### src/rtl/nibble_collector_if.sv
// Character link plus word output port of the nibble collector.
// The slave side is the collector; the master side is the sender/consumer.
interface nibble_collector_if #(
    parameter int NIBBLES = 8
) ();
    logic                   go;
    logic [3:0]             character;
    logic                   character_done;
    logic [4*NIBBLES-1:0]   word_out;
    logic                   word_valid;
    logic                   word_ack;
    logic                   frame_error;
    logic [3:0]             nibble_count;

    modport slave (
        input  go,
        input  character,
        input  word_ack,
        output character_done,
        output word_out,
        output word_valid,
        output frame_error,
        output nibble_count
    );

    modport master (
        output go,
        output character,
        output word_ack,
        input  character_done,
        input  word_out,
        input  word_valid,
        input  frame_error,
        input  nibble_count
    );
endinterface

### src/rtl/nibble_collector.sv
// Reassembles go/character_done nibbles (LS first) into words with one
// slot of output buffering, back-pressure and partial-word timeout.
module nibble_collector #(
    parameter int NIBBLES = 8,
    parameter int TIMEOUT = 1024
) (
    input  logic              clk,
    input  logic              reset,
    nibble_collector_if.slave bus
);
    localparam int W  = 4 * NIBBLES;
    localparam int TW = (TIMEOUT > 1) ? $clog2(TIMEOUT) : 1;
    localparam logic [TW-1:0] TLAST = TW'((TIMEOUT > 0) ? TIMEOUT - 1 : 0);
    localparam logic [3:0]    NLAST = 4'(NIBBLES - 1);

    typedef enum logic {
        WAIT,
        ACK
    } state_t;

    state_t        state, state_n;
    logic          cd, cd_n;
    logic [W-1:0]  shreg, shreg_n;
    logic [W-1:0]  wout, wout_n;
    logic          wv, wv_n;
    logic          fe, fe_n;
    logic [3:0]    cnt, cnt_n;
    logic [TW-1:0] tcnt, tcnt_n;
    logic          last;

    assign last = (cnt == NLAST);

    always_ff @(posedge clk) begin
        if (reset) begin
            state <= WAIT;
            cd    <= 1'b0;
            shreg <= '0;
            wout  <= '0;
            wv    <= 1'b0;
            fe    <= 1'b0;
            cnt   <= '0;
            tcnt  <= '0;
        end else begin
            state <= state_n;
            cd    <= cd_n;
            shreg <= shreg_n;
            wout  <= wout_n;
            wv    <= wv_n;
            fe    <= fe_n;
            cnt   <= cnt_n;
            tcnt  <= tcnt_n;
        end
    end

    always_comb begin
        state_n = state;
        cd_n    = cd;
        shreg_n = shreg;
        wout_n  = wout;
        wv_n    = wv;
        fe_n    = 1'b0;
        cnt_n   = cnt;
        tcnt_n  = (cnt == 4'd0) ? '0 : tcnt;
        if (wv && bus.word_ack)
            wv_n = 1'b0;
        unique case (state)
            WAIT: begin
                if (bus.go) begin
                    if (!last) begin
                        shreg_n = {bus.character, shreg[W-1:4]};
                        cnt_n   = cnt + 4'd1;
                        cd_n    = 1'b1;
                        tcnt_n  = '0;
                        state_n = ACK;
                    end else if (!wv || bus.word_ack) begin
                        wout_n  = {bus.character, shreg[W-1:4]};
                        wv_n    = 1'b1;
                        cnt_n   = 4'd0;
                        cd_n    = 1'b1;
                        tcnt_n  = '0;
                        state_n = ACK;
                    end
                end else if (cnt != 4'd0) begin
                    // Idle between characters of a partial word
                    if (TIMEOUT != 0 && tcnt == TLAST) begin
                        cnt_n   = 4'd0;
                        shreg_n = '0;
                        fe_n    = 1'b1;
                        tcnt_n  = '0;
                    end else begin
                        tcnt_n = tcnt + TW'(1);
                    end
                end
            end
            ACK: begin
                if (!bus.go) begin
                    cd_n    = 1'b0;
                    state_n = WAIT;
                end
            end
        endcase
    end

    assign bus.character_done = cd;
    assign bus.word_out       = wout;
    assign bus.word_valid     = wv;
    assign bus.frame_error    = fe;
    assign bus.nibble_count   = cnt;
endmodule

### src/flat_wrapper.sv
// flat-port wrapper written by rule: the top's interface ports become plain ports
module nibble_collector_flat 
#(
    parameter int NIBBLES = 8,
    parameter int TIMEOUT = 1024
)
  (clk, reset, bus_go, bus_character, bus_word_ack, bus_character_done, bus_word_out, bus_word_valid, bus_frame_error, bus_nibble_count);
  nibble_collector_if #(.NIBBLES(NIBBLES)) bus_i ();
  input  logic clk;
  input  logic reset;
  input wire logic [$bits(bus_i.go)-1:0] bus_go;
  input wire logic [$bits(bus_i.character)-1:0] bus_character;
  input wire logic [$bits(bus_i.word_ack)-1:0] bus_word_ack;
  output wire logic [$bits(bus_i.character_done)-1:0] bus_character_done;
  output wire logic [$bits(bus_i.word_out)-1:0] bus_word_out;
  output wire logic [$bits(bus_i.word_valid)-1:0] bus_word_valid;
  output wire logic [$bits(bus_i.frame_error)-1:0] bus_frame_error;
  output wire logic [$bits(bus_i.nibble_count)-1:0] bus_nibble_count;
  assign bus_i.go = bus_go;
  assign bus_i.character = bus_character;
  assign bus_i.word_ack = bus_word_ack;
  assign bus_character_done = bus_i.character_done;
  assign bus_word_out = bus_i.word_out;
  assign bus_word_valid = bus_i.word_valid;
  assign bus_frame_error = bus_i.frame_error;
  assign bus_nibble_count = bus_i.nibble_count;
  nibble_collector #(.NIBBLES(NIBBLES), .TIMEOUT(TIMEOUT)) u_core (.clk(clk), .reset(reset), .bus(bus_i));
endmodule
### config.mk
export PLATFORM = asap7
export DESIGN_NAME = nibble_collector_flat
export DESIGN_NICKNAME = d
export VERILOG_FILES = /design/src/rtl/nibble_collector_if.sv /design/src/rtl/nibble_collector.sv /design/src/flat_wrapper.sv
export SDC_FILE = /design/constraint.sdc
export NUM_CORES = 1
export LEC_CHECK = 0
export BUFFER_PORTS_ARGS = -buffer_cell BUFx2_ASAP7_75t_R
export CORE_AREA = 1 1 9.2 17.4
export CORNER = TC
export DETAILED_ROUTE_END_ITERATION = 10
export DIE_AREA = 0 0 10.2 18.4
export GPL_ROUTABILITY_DRIVEN = 0
export PLACE_DENSITY_LB_ADDON = 0.05
export SLEW_MARGIN = 20
export SYNTH_ARGS = -nofsm -noshare
export SYNTH_HDL_FRONTEND = slang
export SYNTH_SLANG_ARGS = --single-unit
### constraint.sdc
# times in ps, capacitances in fF
create_clock -name clk -period 440 [get_ports clk]
set_clock_uncertainty 10 [all_clocks]
set_input_delay 88 -clock clk [delete_from_list [all_inputs] [get_ports clk]]
set_output_delay 88 -clock clk [all_outputs]
set_load 0.5 [all_outputs]
==> reports/qor.yml, run 1 <==
outcome:
  status: "complete, no violations"
synthesis:
  synth.most_common_cell: "INVx1"
  async_reset_ff_share_pct: 0
  yosysSeqAreaShare_pct: 39.3
  synth_warnings: 1
  ys_seq_elements: 78
  yosysTopAreaCell: "DFFHQNx1"
  ys_types: 30
  syn_avg_cell_area_sq_um: 0.126
  synthesis.area_sq_um: 57.9
  synth_commonest_cells: "81 x INVx1, 78 x DFFHQNx1, 67 x OR3x1"
  ys.flop_type: "DFFHQNx1"
  synth_top_cell_area_share_pct: 39.3
  synth_cells: 459
  syn_nets: 467
  synthTopCellsByArea: "DFFHQNx1 39%, OR3x1 10%, OA211x2 7.5%"
place:
  dp.final_hpwl_um: 745
  pre_cts_slack_ps: 99.6
  portBuffers: 46
min_path:
  hold_path_class: "in -> reg"
floorplan:
  start_util_pct: 43.8
  fp-row-count: 60
  fp.dieH_um: 18.4
  pin_count: 47
  die_area_sq_um: 188
  die_x_um: 10.2
  core-area_sq_um: 132
sta:
  tightest_slew_ps: 160
  slew_violations: 0
  setup-violations-final: 0
  hold_viol: 0
  period_minus_slack_ps: 340
  period_share_pct: 77.3
  fmax_ghz: 2.94
  grt_setup_unrepaired: "no"
  worst_slack_ps: 100
  fin_tns_setup_ps: 0
  slew_headroom_pct: 50.1
global_route:
  first_global_vias: 3636
  grt-ovfl-total: 0
  grt_max_degree: 65
  track_usage_pct: 7.35
  grt_pass1_wl_mm: 1.75
routing:
  wl_per_cell_um: 1.81
  drtPass1Iterations: 4
  drt_wl_total_mm: 1.10
  vias_per_cell: 6.35
  final_antenna_net_count: 0
  drc: 0
  drtIter0Drc: 144
  vias: 3863
clock_network:
  cts.repair.resized: 0
  numCtsBuffers: 9
  cts_tree: "built"
  cts_sinks: 78
  postCtsHoldBufs: 0
  path_clk_slew_ps: 24
  clk_latency_ps: 64
  htree_levels: 3
  clockBufferDepth: 2
  cts_setup_buffers: 0
  clockRootBuffer: "BUFx4"
final_layout:
  fillCellCount: 726
  n_antenna_cell: 0
  area_growth_pct: 8.16
  final_core_util_pct: 47.4
  fin_nets: 492
  drive_gt1_share_pct: 30.3
setup_path:
  crit_top_cell: "NAND2x1"
  crit_fanout: 64
  crit_required_ps: 482
  cp_cell_sequence: "BUFx3 > NAND2x1 > OR4x1 > BUFx6f > NAND2x1 > OA211x2"
  max_stage_delay_ps: 66
  path_class: "reg -> reg"
  crit_slowest_cell: "DFFHQNx1"
  cp-end-kind: "flip-flop"
  critical_path_arrival_ps: 382
  critPathLaunchType: "flip-flop"
pwr:
  design_power_total_uw: 367
  powerDensity_nw_per_um2: 5850
  p_leak_nw: 59.9
  irDropWorstVdd_mv: 2.06
run:
  drv_cap: 0
path summary, 6_finish.rpt:
path	start	to	slack (ps)	cells past startpoint
min	bus_character[1]	u_core.bus.word_out[29]	46	2
min reg2reg	u_core.tcnt[6]	u_core.tcnt[6]	49	1
max reg2reg	u_core.state	u_core.bus.word_out[2]	100	6
max	u_core.state	u_core.bus.word_out[2]	100	6
sequential cells by signal, indices dropped and copies added (netlist names):
name,flops
u_core.bus.word_out,32
u_core.bus.nibble_count,4
u_core.tcnt,10
u_core.bus.character_done,1
u_core.shreg,28
u_core.state,1
u_core.bus.frame_error,1
u_core.bus.word_valid,1
through the flow:
| step | hold WS, ps | area, sq um | cells |
|---|---|---|---|
| 3_3_place_gp | 47.7 | 61.1 | 593 |
| 5_1_grt | 40.5 | 62.6 | 608 |
| 2_1_floorplan | 45.7 | 57.9 | 459 |
| 6_report | 45.5 | 62.6 | 608 |
| 4_1_cts | 42.9 | 62.6 | 608 |
| 3_5_place_dp | 49.2 | 61.1 | 593 |
worst max-delay path: cells and delay by family (launching register included):
family	cells	cell delay [ps]
simple gates	3	99
flops	1	66
compound gates	1	31
buf+inv	2	77
per-layer routing:
metal  share of wire (%)  up-vias  routed length (um)  GRT usage (%)
M7                     0        -                   0              0
M6                     0        0                   0              0
M5                   2.7        0                  30           2.37
M4                   5.6       37                  62           2.34
M3                    55      133                 606           16.2
M2                    36     2099                 399           14.6
M1                     -     1594                   -              -
cells by family (layout without fill, tap and decap cells):
logic type,after synthesis,count (layout),share of synthesized area [%]
and+or+nand+nor,137,137,21.8
AOI/OAI and AO/OA,124,124,25.0
buffers and inverters,119,148,13.7
DFF,78,78,39.3
xor gates and xnor gates,1,1,0.277
where the power goes:
part / switching [mW] / internal [mW] / leakage (nW)
clock: 0.0724 / 0.0520 / 1.71
sequential: 0.00353 / 0.212 / 17.1
combinational: 0.0177 / 0.00902 / 41.1
area by class of cell:
type	count	area, sq um	area share (%)
tap	120	3.50	5.59
inverter	81	3.54	5.66
timing repair buffer	52	4.11	6.56
clock buffer	12	1.27	2.03
clock inverter	3	0.219	0.349
sequential	78	22.7	36.3
multi-input combinational	262	27.3	43.5
layout by cell type (no fill, tap or decap):
cell type / netlist / final
BUFx4: 0 / 9
AO22x1: 1 / 1
INVx1: 81 / 81
AO211x2: 1 / 1
BUFx3: 7 / 2
OR2x2: 4 / 4
AO21x1: 7 / 7
BUFx6f: 5 / 4
AOI211x1: 4 / 4
NAND2x1: 37 / 37
OA211x2: 37 / 37
AND5x2: 1 / 1
INVx3: 0 / 3
AND4x1: 5 / 5
AND3x1: 4 / 4
AND5x1: 2 / 2
AND2x2: 2 / 2
BUFx2: 20 / 46
OR3x1: 67 / 67
BUFx4f: 0 / 3
DFFHQNx1: 78 / 78
NOR2x1: 7 / 7
AOI21x1: 2 / 2
XOR2x2: 1 / 1
NOR2x2: 1 / 1
NOR3x1: 2 / 2
OA21x2: 34 / 34
AOI221x1: 4 / 4
OR5x1: 1 / 1
OAI21x1: 31 / 31
OR4x1: 4 / 4
AO32x1: 3 / 3
No activity file was read; power rests on OpenSTA's default activity.
==> run 2, diff against run 1 <==
==> constraint.sdc (replaced) <==
# times in ps, capacitances in fF
create_clock -name clk -period 320 [get_ports clk]
set_clock_uncertainty 10 [all_clocks]
set_input_delay 64 -clock clk [delete_from_list [all_inputs] [get_ports clk]]
set_output_delay 64 -clock clk [all_outputs]
set_load 0.5 [all_outputs]
==> reports/qor.yml, run 2 (same netlist as run 1, synthesis figures left out) <==
setup_path:
  r2r_setup_slack_ps: 24
  critPathLaunchType: "flip-flop"
  crit_required_ps: 362
  path_buf_inv: 1
  crit_fanout: 26
  path_class: "reg -> reg"
  crit_slowest_cell: "DFFHQNx1"
  crit_family: "simple AND/OR/NAND/NOR gates"
  cp.depth: 5
  cp-end-kind: "flip-flop"
  reg2reg_depth: 5
  reg2reg_to: "u_core.bus.word_out[18]"
  critical_path_arrival_ps: 338
  endpoint: "u_core.bus.word_out[18]"
  r2r-start: "u_core.bus.nibble_count[2]"
  max_stage_delay_ps: 75
  cp-startpoint: "u_core.bus.nibble_count[2]"
  cp_cell_sequence: "OR3x1 > OR4x1 > BUFx3 > NAND2x1 > OA211x2"
clock_network:
  cts_tree: "built"
  clockBufferDepth: 2
  clockRootBuffer: "BUFx4"
  clk_latency_ps: 65
  numCtsBuffers: 9
  htree_levels: 3
  cts.repair.resized: 0
  cts_setup_buffers: 0
  path_clk_slew_ps: 27
  postCtsHoldBufs: 0
  cts_sinks: 78
pwr:
  p_int_uw: 380
  irDropWorstVdd_mv: 2.39
  p_comb_share_pct: 7.8
  p_sw_uw: 134
  power_frac_seq_pct: 57.4
  netSwitchingFraction_pct: 26.0
  p_leak_nw: 61.8
  powerDensity_nw_per_um2: 8090
  power_frac_clock_pct: 34.8
floorplan:
  die_x_um: 10.2
  fp-row-count: 60
  core-area_sq_um: 132
  start_util_pct: 43.8
  fp.dieH_um: 18.4
  die_area_sq_um: 188
  pin_count: 47
place:
  portBuffers: 46
  dp.final_hpwl_um: 738
routing:
  drc: 0
  drt_wl_total_mm: 1.11
  wl_per_cell_um: 1.80
  vias: 3939
  vias_per_cell: 6.37
  final_antenna_net_count: 0
  drtIter0Drc: 77
  drtPass1Iterations: 4
global_route:
  track_usage_pct: 7.49
  grt-ovfl-total: 0
  grt_max_degree: 72
  grt_pass1_wl_mm: 1.79
  first_global_vias: 3805
final_layout:
  n_antenna_cell: 0
  area_growth_pct: 9.84
  mostFrequentLayoutCells: "81 x INVx1, 78 x DFFHQNx1, 67 x OR3x1"
  drive_gt1_share_pct: 31.7
  largest_reg_flops: 32
  fillCellCount: 724
  layout_commonest_cell: "INVx1"
  final_core_util_pct: 48.2
  fin_nets: 502
outcome:
  status: "complete, no violations"
sta:
  period_minus_slack_ps: 296
  grt_setup_unrepaired: "no"
  tightest_slew_ps: 112
  setup-violations-final: 0
  fin_tns_setup_ps: 0
  slew_violations: 0
  period_share_pct: 92.6
  hold_viol: 0
  slew_headroom_pct: 65.1
  fmax_ghz: 3.38
run:
  drv_cap: 0
min_path:
  hold_path_class: "in -> reg"
[run 2: cell count changes in the layout (fill, tap and decap cells not counted)]
cell	previous run	this run
BUFx3	2	12
INVx6	0	1
BUFx10	0	1
BUFx2	46	47
INVx3	3	1
BUFx6f	4	3
[run 2: area by class of cell]
cell class | count | area [sq um] | share of cell area, %
inverter | 81 | 3.54 | 5.57
clock inverter | 2 | 0.190 | 0.298
timing repair buffer | 62 | 5.04 | 7.93
multi-input combinational | 262 | 27.3 | 42.8
tap | 120 | 3.50 | 5.50
clock buffer | 13 | 1.34 | 2.11
sequential | 78 | 22.7 | 35.8
[run 2: how the worst min path moves through the flow]
stage / startpoint / end / slack (ps) / depth (start not counted)
floorplan: u_core.tcnt[6] / u_core.tcnt[6] / 46 / 1
global placement: u_core.tcnt[6] / u_core.tcnt[6] / 49 / 1
detailed placement: u_core.tcnt[6] / u_core.tcnt[6] / 48 / 1
CTS: bus_character[0] / u_core.bus.word_out[28] / 20 / 2
global route: bus_character[0] / u_core.bus.word_out[28] / 17 / 2
finish: bus_character[0] / u_core.bus.word_out[28] / 21 / 2
[run 2: layer usage]
metal	share of wire (%)	global-route usage, %	vias to the layer above	routed length, um
M1	-	-	1614	-
M6	0	0	0	0
M3	55	16.6	144	608
M5	2.6	2.14	0	29
M2	37	15.4	2148	415
M7	0	0	-	0
M4	5.4	2.05	33	60
[run 2: per-stage QoR]
step | cells | worst slack (ps) | hold WS (ps) | area (sq um) | power (mW)
finish | 618 | 23.7 | 21.3 | 63.6 | 0.514
global route | 618 | 17.5 | 17.5 | 63.6 | 0.526
CTS | 618 | 29.5 | 19.8 | 63.6 | 0.515
detailed placement | 603 | 29.2 | 48.2 | 62.1 | 0.348
global placement | 603 | 33.4 | 48.9 | 62.1 | 0.348
floorplan | 459 | 55.2 | 45.7 | 57.9 | 0.342
[run 2: power by group through the flow]
stage,logic (mW),registers [mW],clock network (mW)
CTS,0.0405,0.295,0.180
floorplan,0.0349,0.307,0
global route,0.0425,0.295,0.188
global placement,0.0403,0.308,0
detailed placement,0.0404,0.308,0
finish,0.0403,0.295,0.179
==> run 3, diff against run 2 <==
--- a/config.mk
+++ b/config.mk
@@ -5,11 +5,12 @@
 export SDC_FILE = /design/constraint.sdc
 export NUM_CORES = 1
 export LEC_CHECK = 0
+export ABC_AREA = 1
 export BUFFER_PORTS_ARGS = -buffer_cell BUFx2_ASAP7_75t_R
-export CORE_AREA = 1 1 9.2 17.4
+export CORE_AREA = 1 1 9 17
 export CORNER = TC
 export DETAILED_ROUTE_END_ITERATION = 10
-export DIE_AREA = 0 0 10.2 18.4
+export DIE_AREA = 0 0 10 18
 export GPL_ROUTABILITY_DRIVEN = 0
 export PLACE_DENSITY_LB_ADDON = 0.05
 export SLEW_MARGIN = 20
==> reports/qor.yml, run 3 <==
outcome:
  status: "complete, no violations"
global_route:
  grtUsagem2_pct: 13.4
  top_usage_layer: "M3"
  first_global_vias: 3412
  grt_pass1_wl_mm: 1.56
  use_m4_pct: 1.89
  track_usage_pct: 6.76
  grt_max_degree: 37
  use_m3_pct: 14.7
  grt-ovfl-total: 0
min_path:
  hold_path_startpoint: "bus_character[1]"
  worst_hold_path.endpoint: "u_core.shreg[29]"
  hold_path_class: "in -> reg"
  whs_path_depth: 3
sta:
  hold_viol: 0
  period_minus_slack_ps: 290
  slew_headroom_pct: 46.3
  setup-violations-final: 0
  fmax_ghz: 3.45
  period_share_pct: 90.5
  slew_violations: 0
  whs_ps: 14.9
  grt_setup_unrepaired: "no"
  tightest_slew_ps: 172
  fin_tns_setup_ps: 0
synthesis:
  synth_top_cell_area_share_pct: 41.4
  syn_nets: 443
  yosysSeqAreaShare_pct: 41.4
  async_reset_ff_share_pct: 0
  synth.most_common_cell: "INVx1"
  synthesis.area_sq_um: 55.0
  ys_types: 26
  ys.flop_type: "DFFHQNx1"
  synth_commonest_cells: "84 x INVx1, 78 x DFFHQNx1, 73 x NAND2x1"
  syn_avg_cell_area_sq_um: 0.126
  ys_seq_elements: 78
  yosysTopAreaCell: "DFFHQNx1"
  synth_warnings: 1
  synthTopCellsByArea: "DFFHQNx1 41%, NAND2x1 12%, AOI21x1 8.1%"
  synth_cells: 435
pwr:
  design_power_total_uw: 536
  irDropWorstVdd_mv: 2.84
  powerDensity_nw_per_um2: 8650
  p_leak_nw: 56.3
clock_network:
  path_clk_slew_ps: 24
  clockRootBuffer: "BUFx4"
  clockBufferDepth: 2
  cts.repair.resized: 0
  htree_levels: 3
  numCtsBuffers: 9
  clk_latency_ps: 63
  postCtsHoldBufs: 0
  cts_tree: "built"
  cts_setup_buffers: 0
  cts_sinks: 78
setup_path:
  r2r_setup_slack_ps: 30
  crit_fanout: 31
  crit_required_ps: 356
  reg2reg_depth: 7
  critical_path_arrival_ps: 326
  path_class: "reg -> reg"
  cp-end-kind: "flip-flop"
  reg2reg_to: "u_core.shreg[26]"
  r2r-start: "u_core.tcnt[0]"
  critPathLaunchType: "flip-flop"
floorplan:
  die_area_sq_um: 180
  pin_count: 47
  core-area_sq_um: 124
  start_util_pct: 44.2
  fp.dieH_um: 18
  fp-row-count: 58
  die_x_um: 10
final_layout:
  final_core_util_pct: 49.8
  register_area_sq_um: 22.7
  n_antenna_cell: 0
  stdcell_area_sq_um: 62.0
  drive_gt1_share_pct: 27.1
  fin_nets: 485
  fillCellCount: 721
  largest_reg_flops: 32
  multi_input_area_sq_um: 25.6
  layout_commonest_cell: "INVx1"
  area_growth_pct: 12.7
  mostFrequentLayoutCells: "84 x INVx1, 78 x DFFHQNx1, 73 x NAND2x1"
routing:
  wl_per_cell_um: 1.56
  vias_per_cell: 5.71
  drtIter0Drc: 83
  drc: 0
  final_antenna_net_count: 0
  vias: 3402
  drt_wl_total_um: 930
  drtPass1Iterations: 2
place:
  dp.final_hpwl_um: 670
  dpl_cell_area_sq_um: 60.1
  portBuffers: 46
run:
  drv_cap: 0
run 3: cell types whose count changed in the layout (fill, tap and decap cells not counted), sizes merged, moves of 7 or more:
cell   change
AOI21     +36
BUF        -7
NAND2     +39
NOR2      +11
OA21      -25
OR3       -65
run 3: power breakdown:
part	switching (mW)	internal (mW)
clock network	0.0988	0.103
registers	0.00237	0.290
logic	0.0291	0.0127
total	0.130	0.406
run 3: worst max path at each step:
stage / cells after the start / startpoint / slack (ps) / end
after floorplan: 7 / u_core.bus.nibble_count[2] / 57 / u_core.shreg[12]
after global placement: 7 / u_core.tcnt[0] / 43 / u_core.shreg[29]
after detailed placement: 6 / u_core.state / 41 / u_core.tcnt[9]
after CTS: 7 / u_core.tcnt[0] / 36 / u_core.shreg[26]
after global routing: 7 / u_core.tcnt[0] / 22 / u_core.shreg[29]
final: 7 / u_core.tcnt[0] / 30 / u_core.shreg[26]
run 3: cell type report:
cell class	count	area share, %
multi-input combinational	245	41.3
sequential	78	36.7
timing repair buffer	56	7.29
inverter	87	6.33
tap	116	5.46
clock buffer	12	2.71
clock inverter	2	0.235
run 3: per-layer routing:
metal / routed length [um] / part of all wire [%]
M3: 499 / 54
M5: 37 / 4.0
M4: 51 / 5.5
M7: 0 / 0
M2: 342 / 37
M6: 0 / 0
run 3: logic make-up after synthesis:
| logic type | synth area share [%] |
|---|---|
| buf+inv | 12.1 |
| compound gates | 25.7 |
| flops | 41.4 |
| simple gates | 20.8 |
run 3: worst max-delay path, cell delays in order, from the launching register on:
cell and delay, ps:
DFFHQNx1 68, NOR2x2 27, NAND3x1 28, NOR3x1 32
AOI21x1 20, BUFx6f 36, OAI21x1 20, AOI21x1 14
run 3: through the flow:
step                      cells  worst slack, ps
after floorplan             435             56.9
after global placement      582             42.6
after detailed placement    582             41.1
after CTS                   596             35.7
after global routing        596             22.3
final                       596             30.3
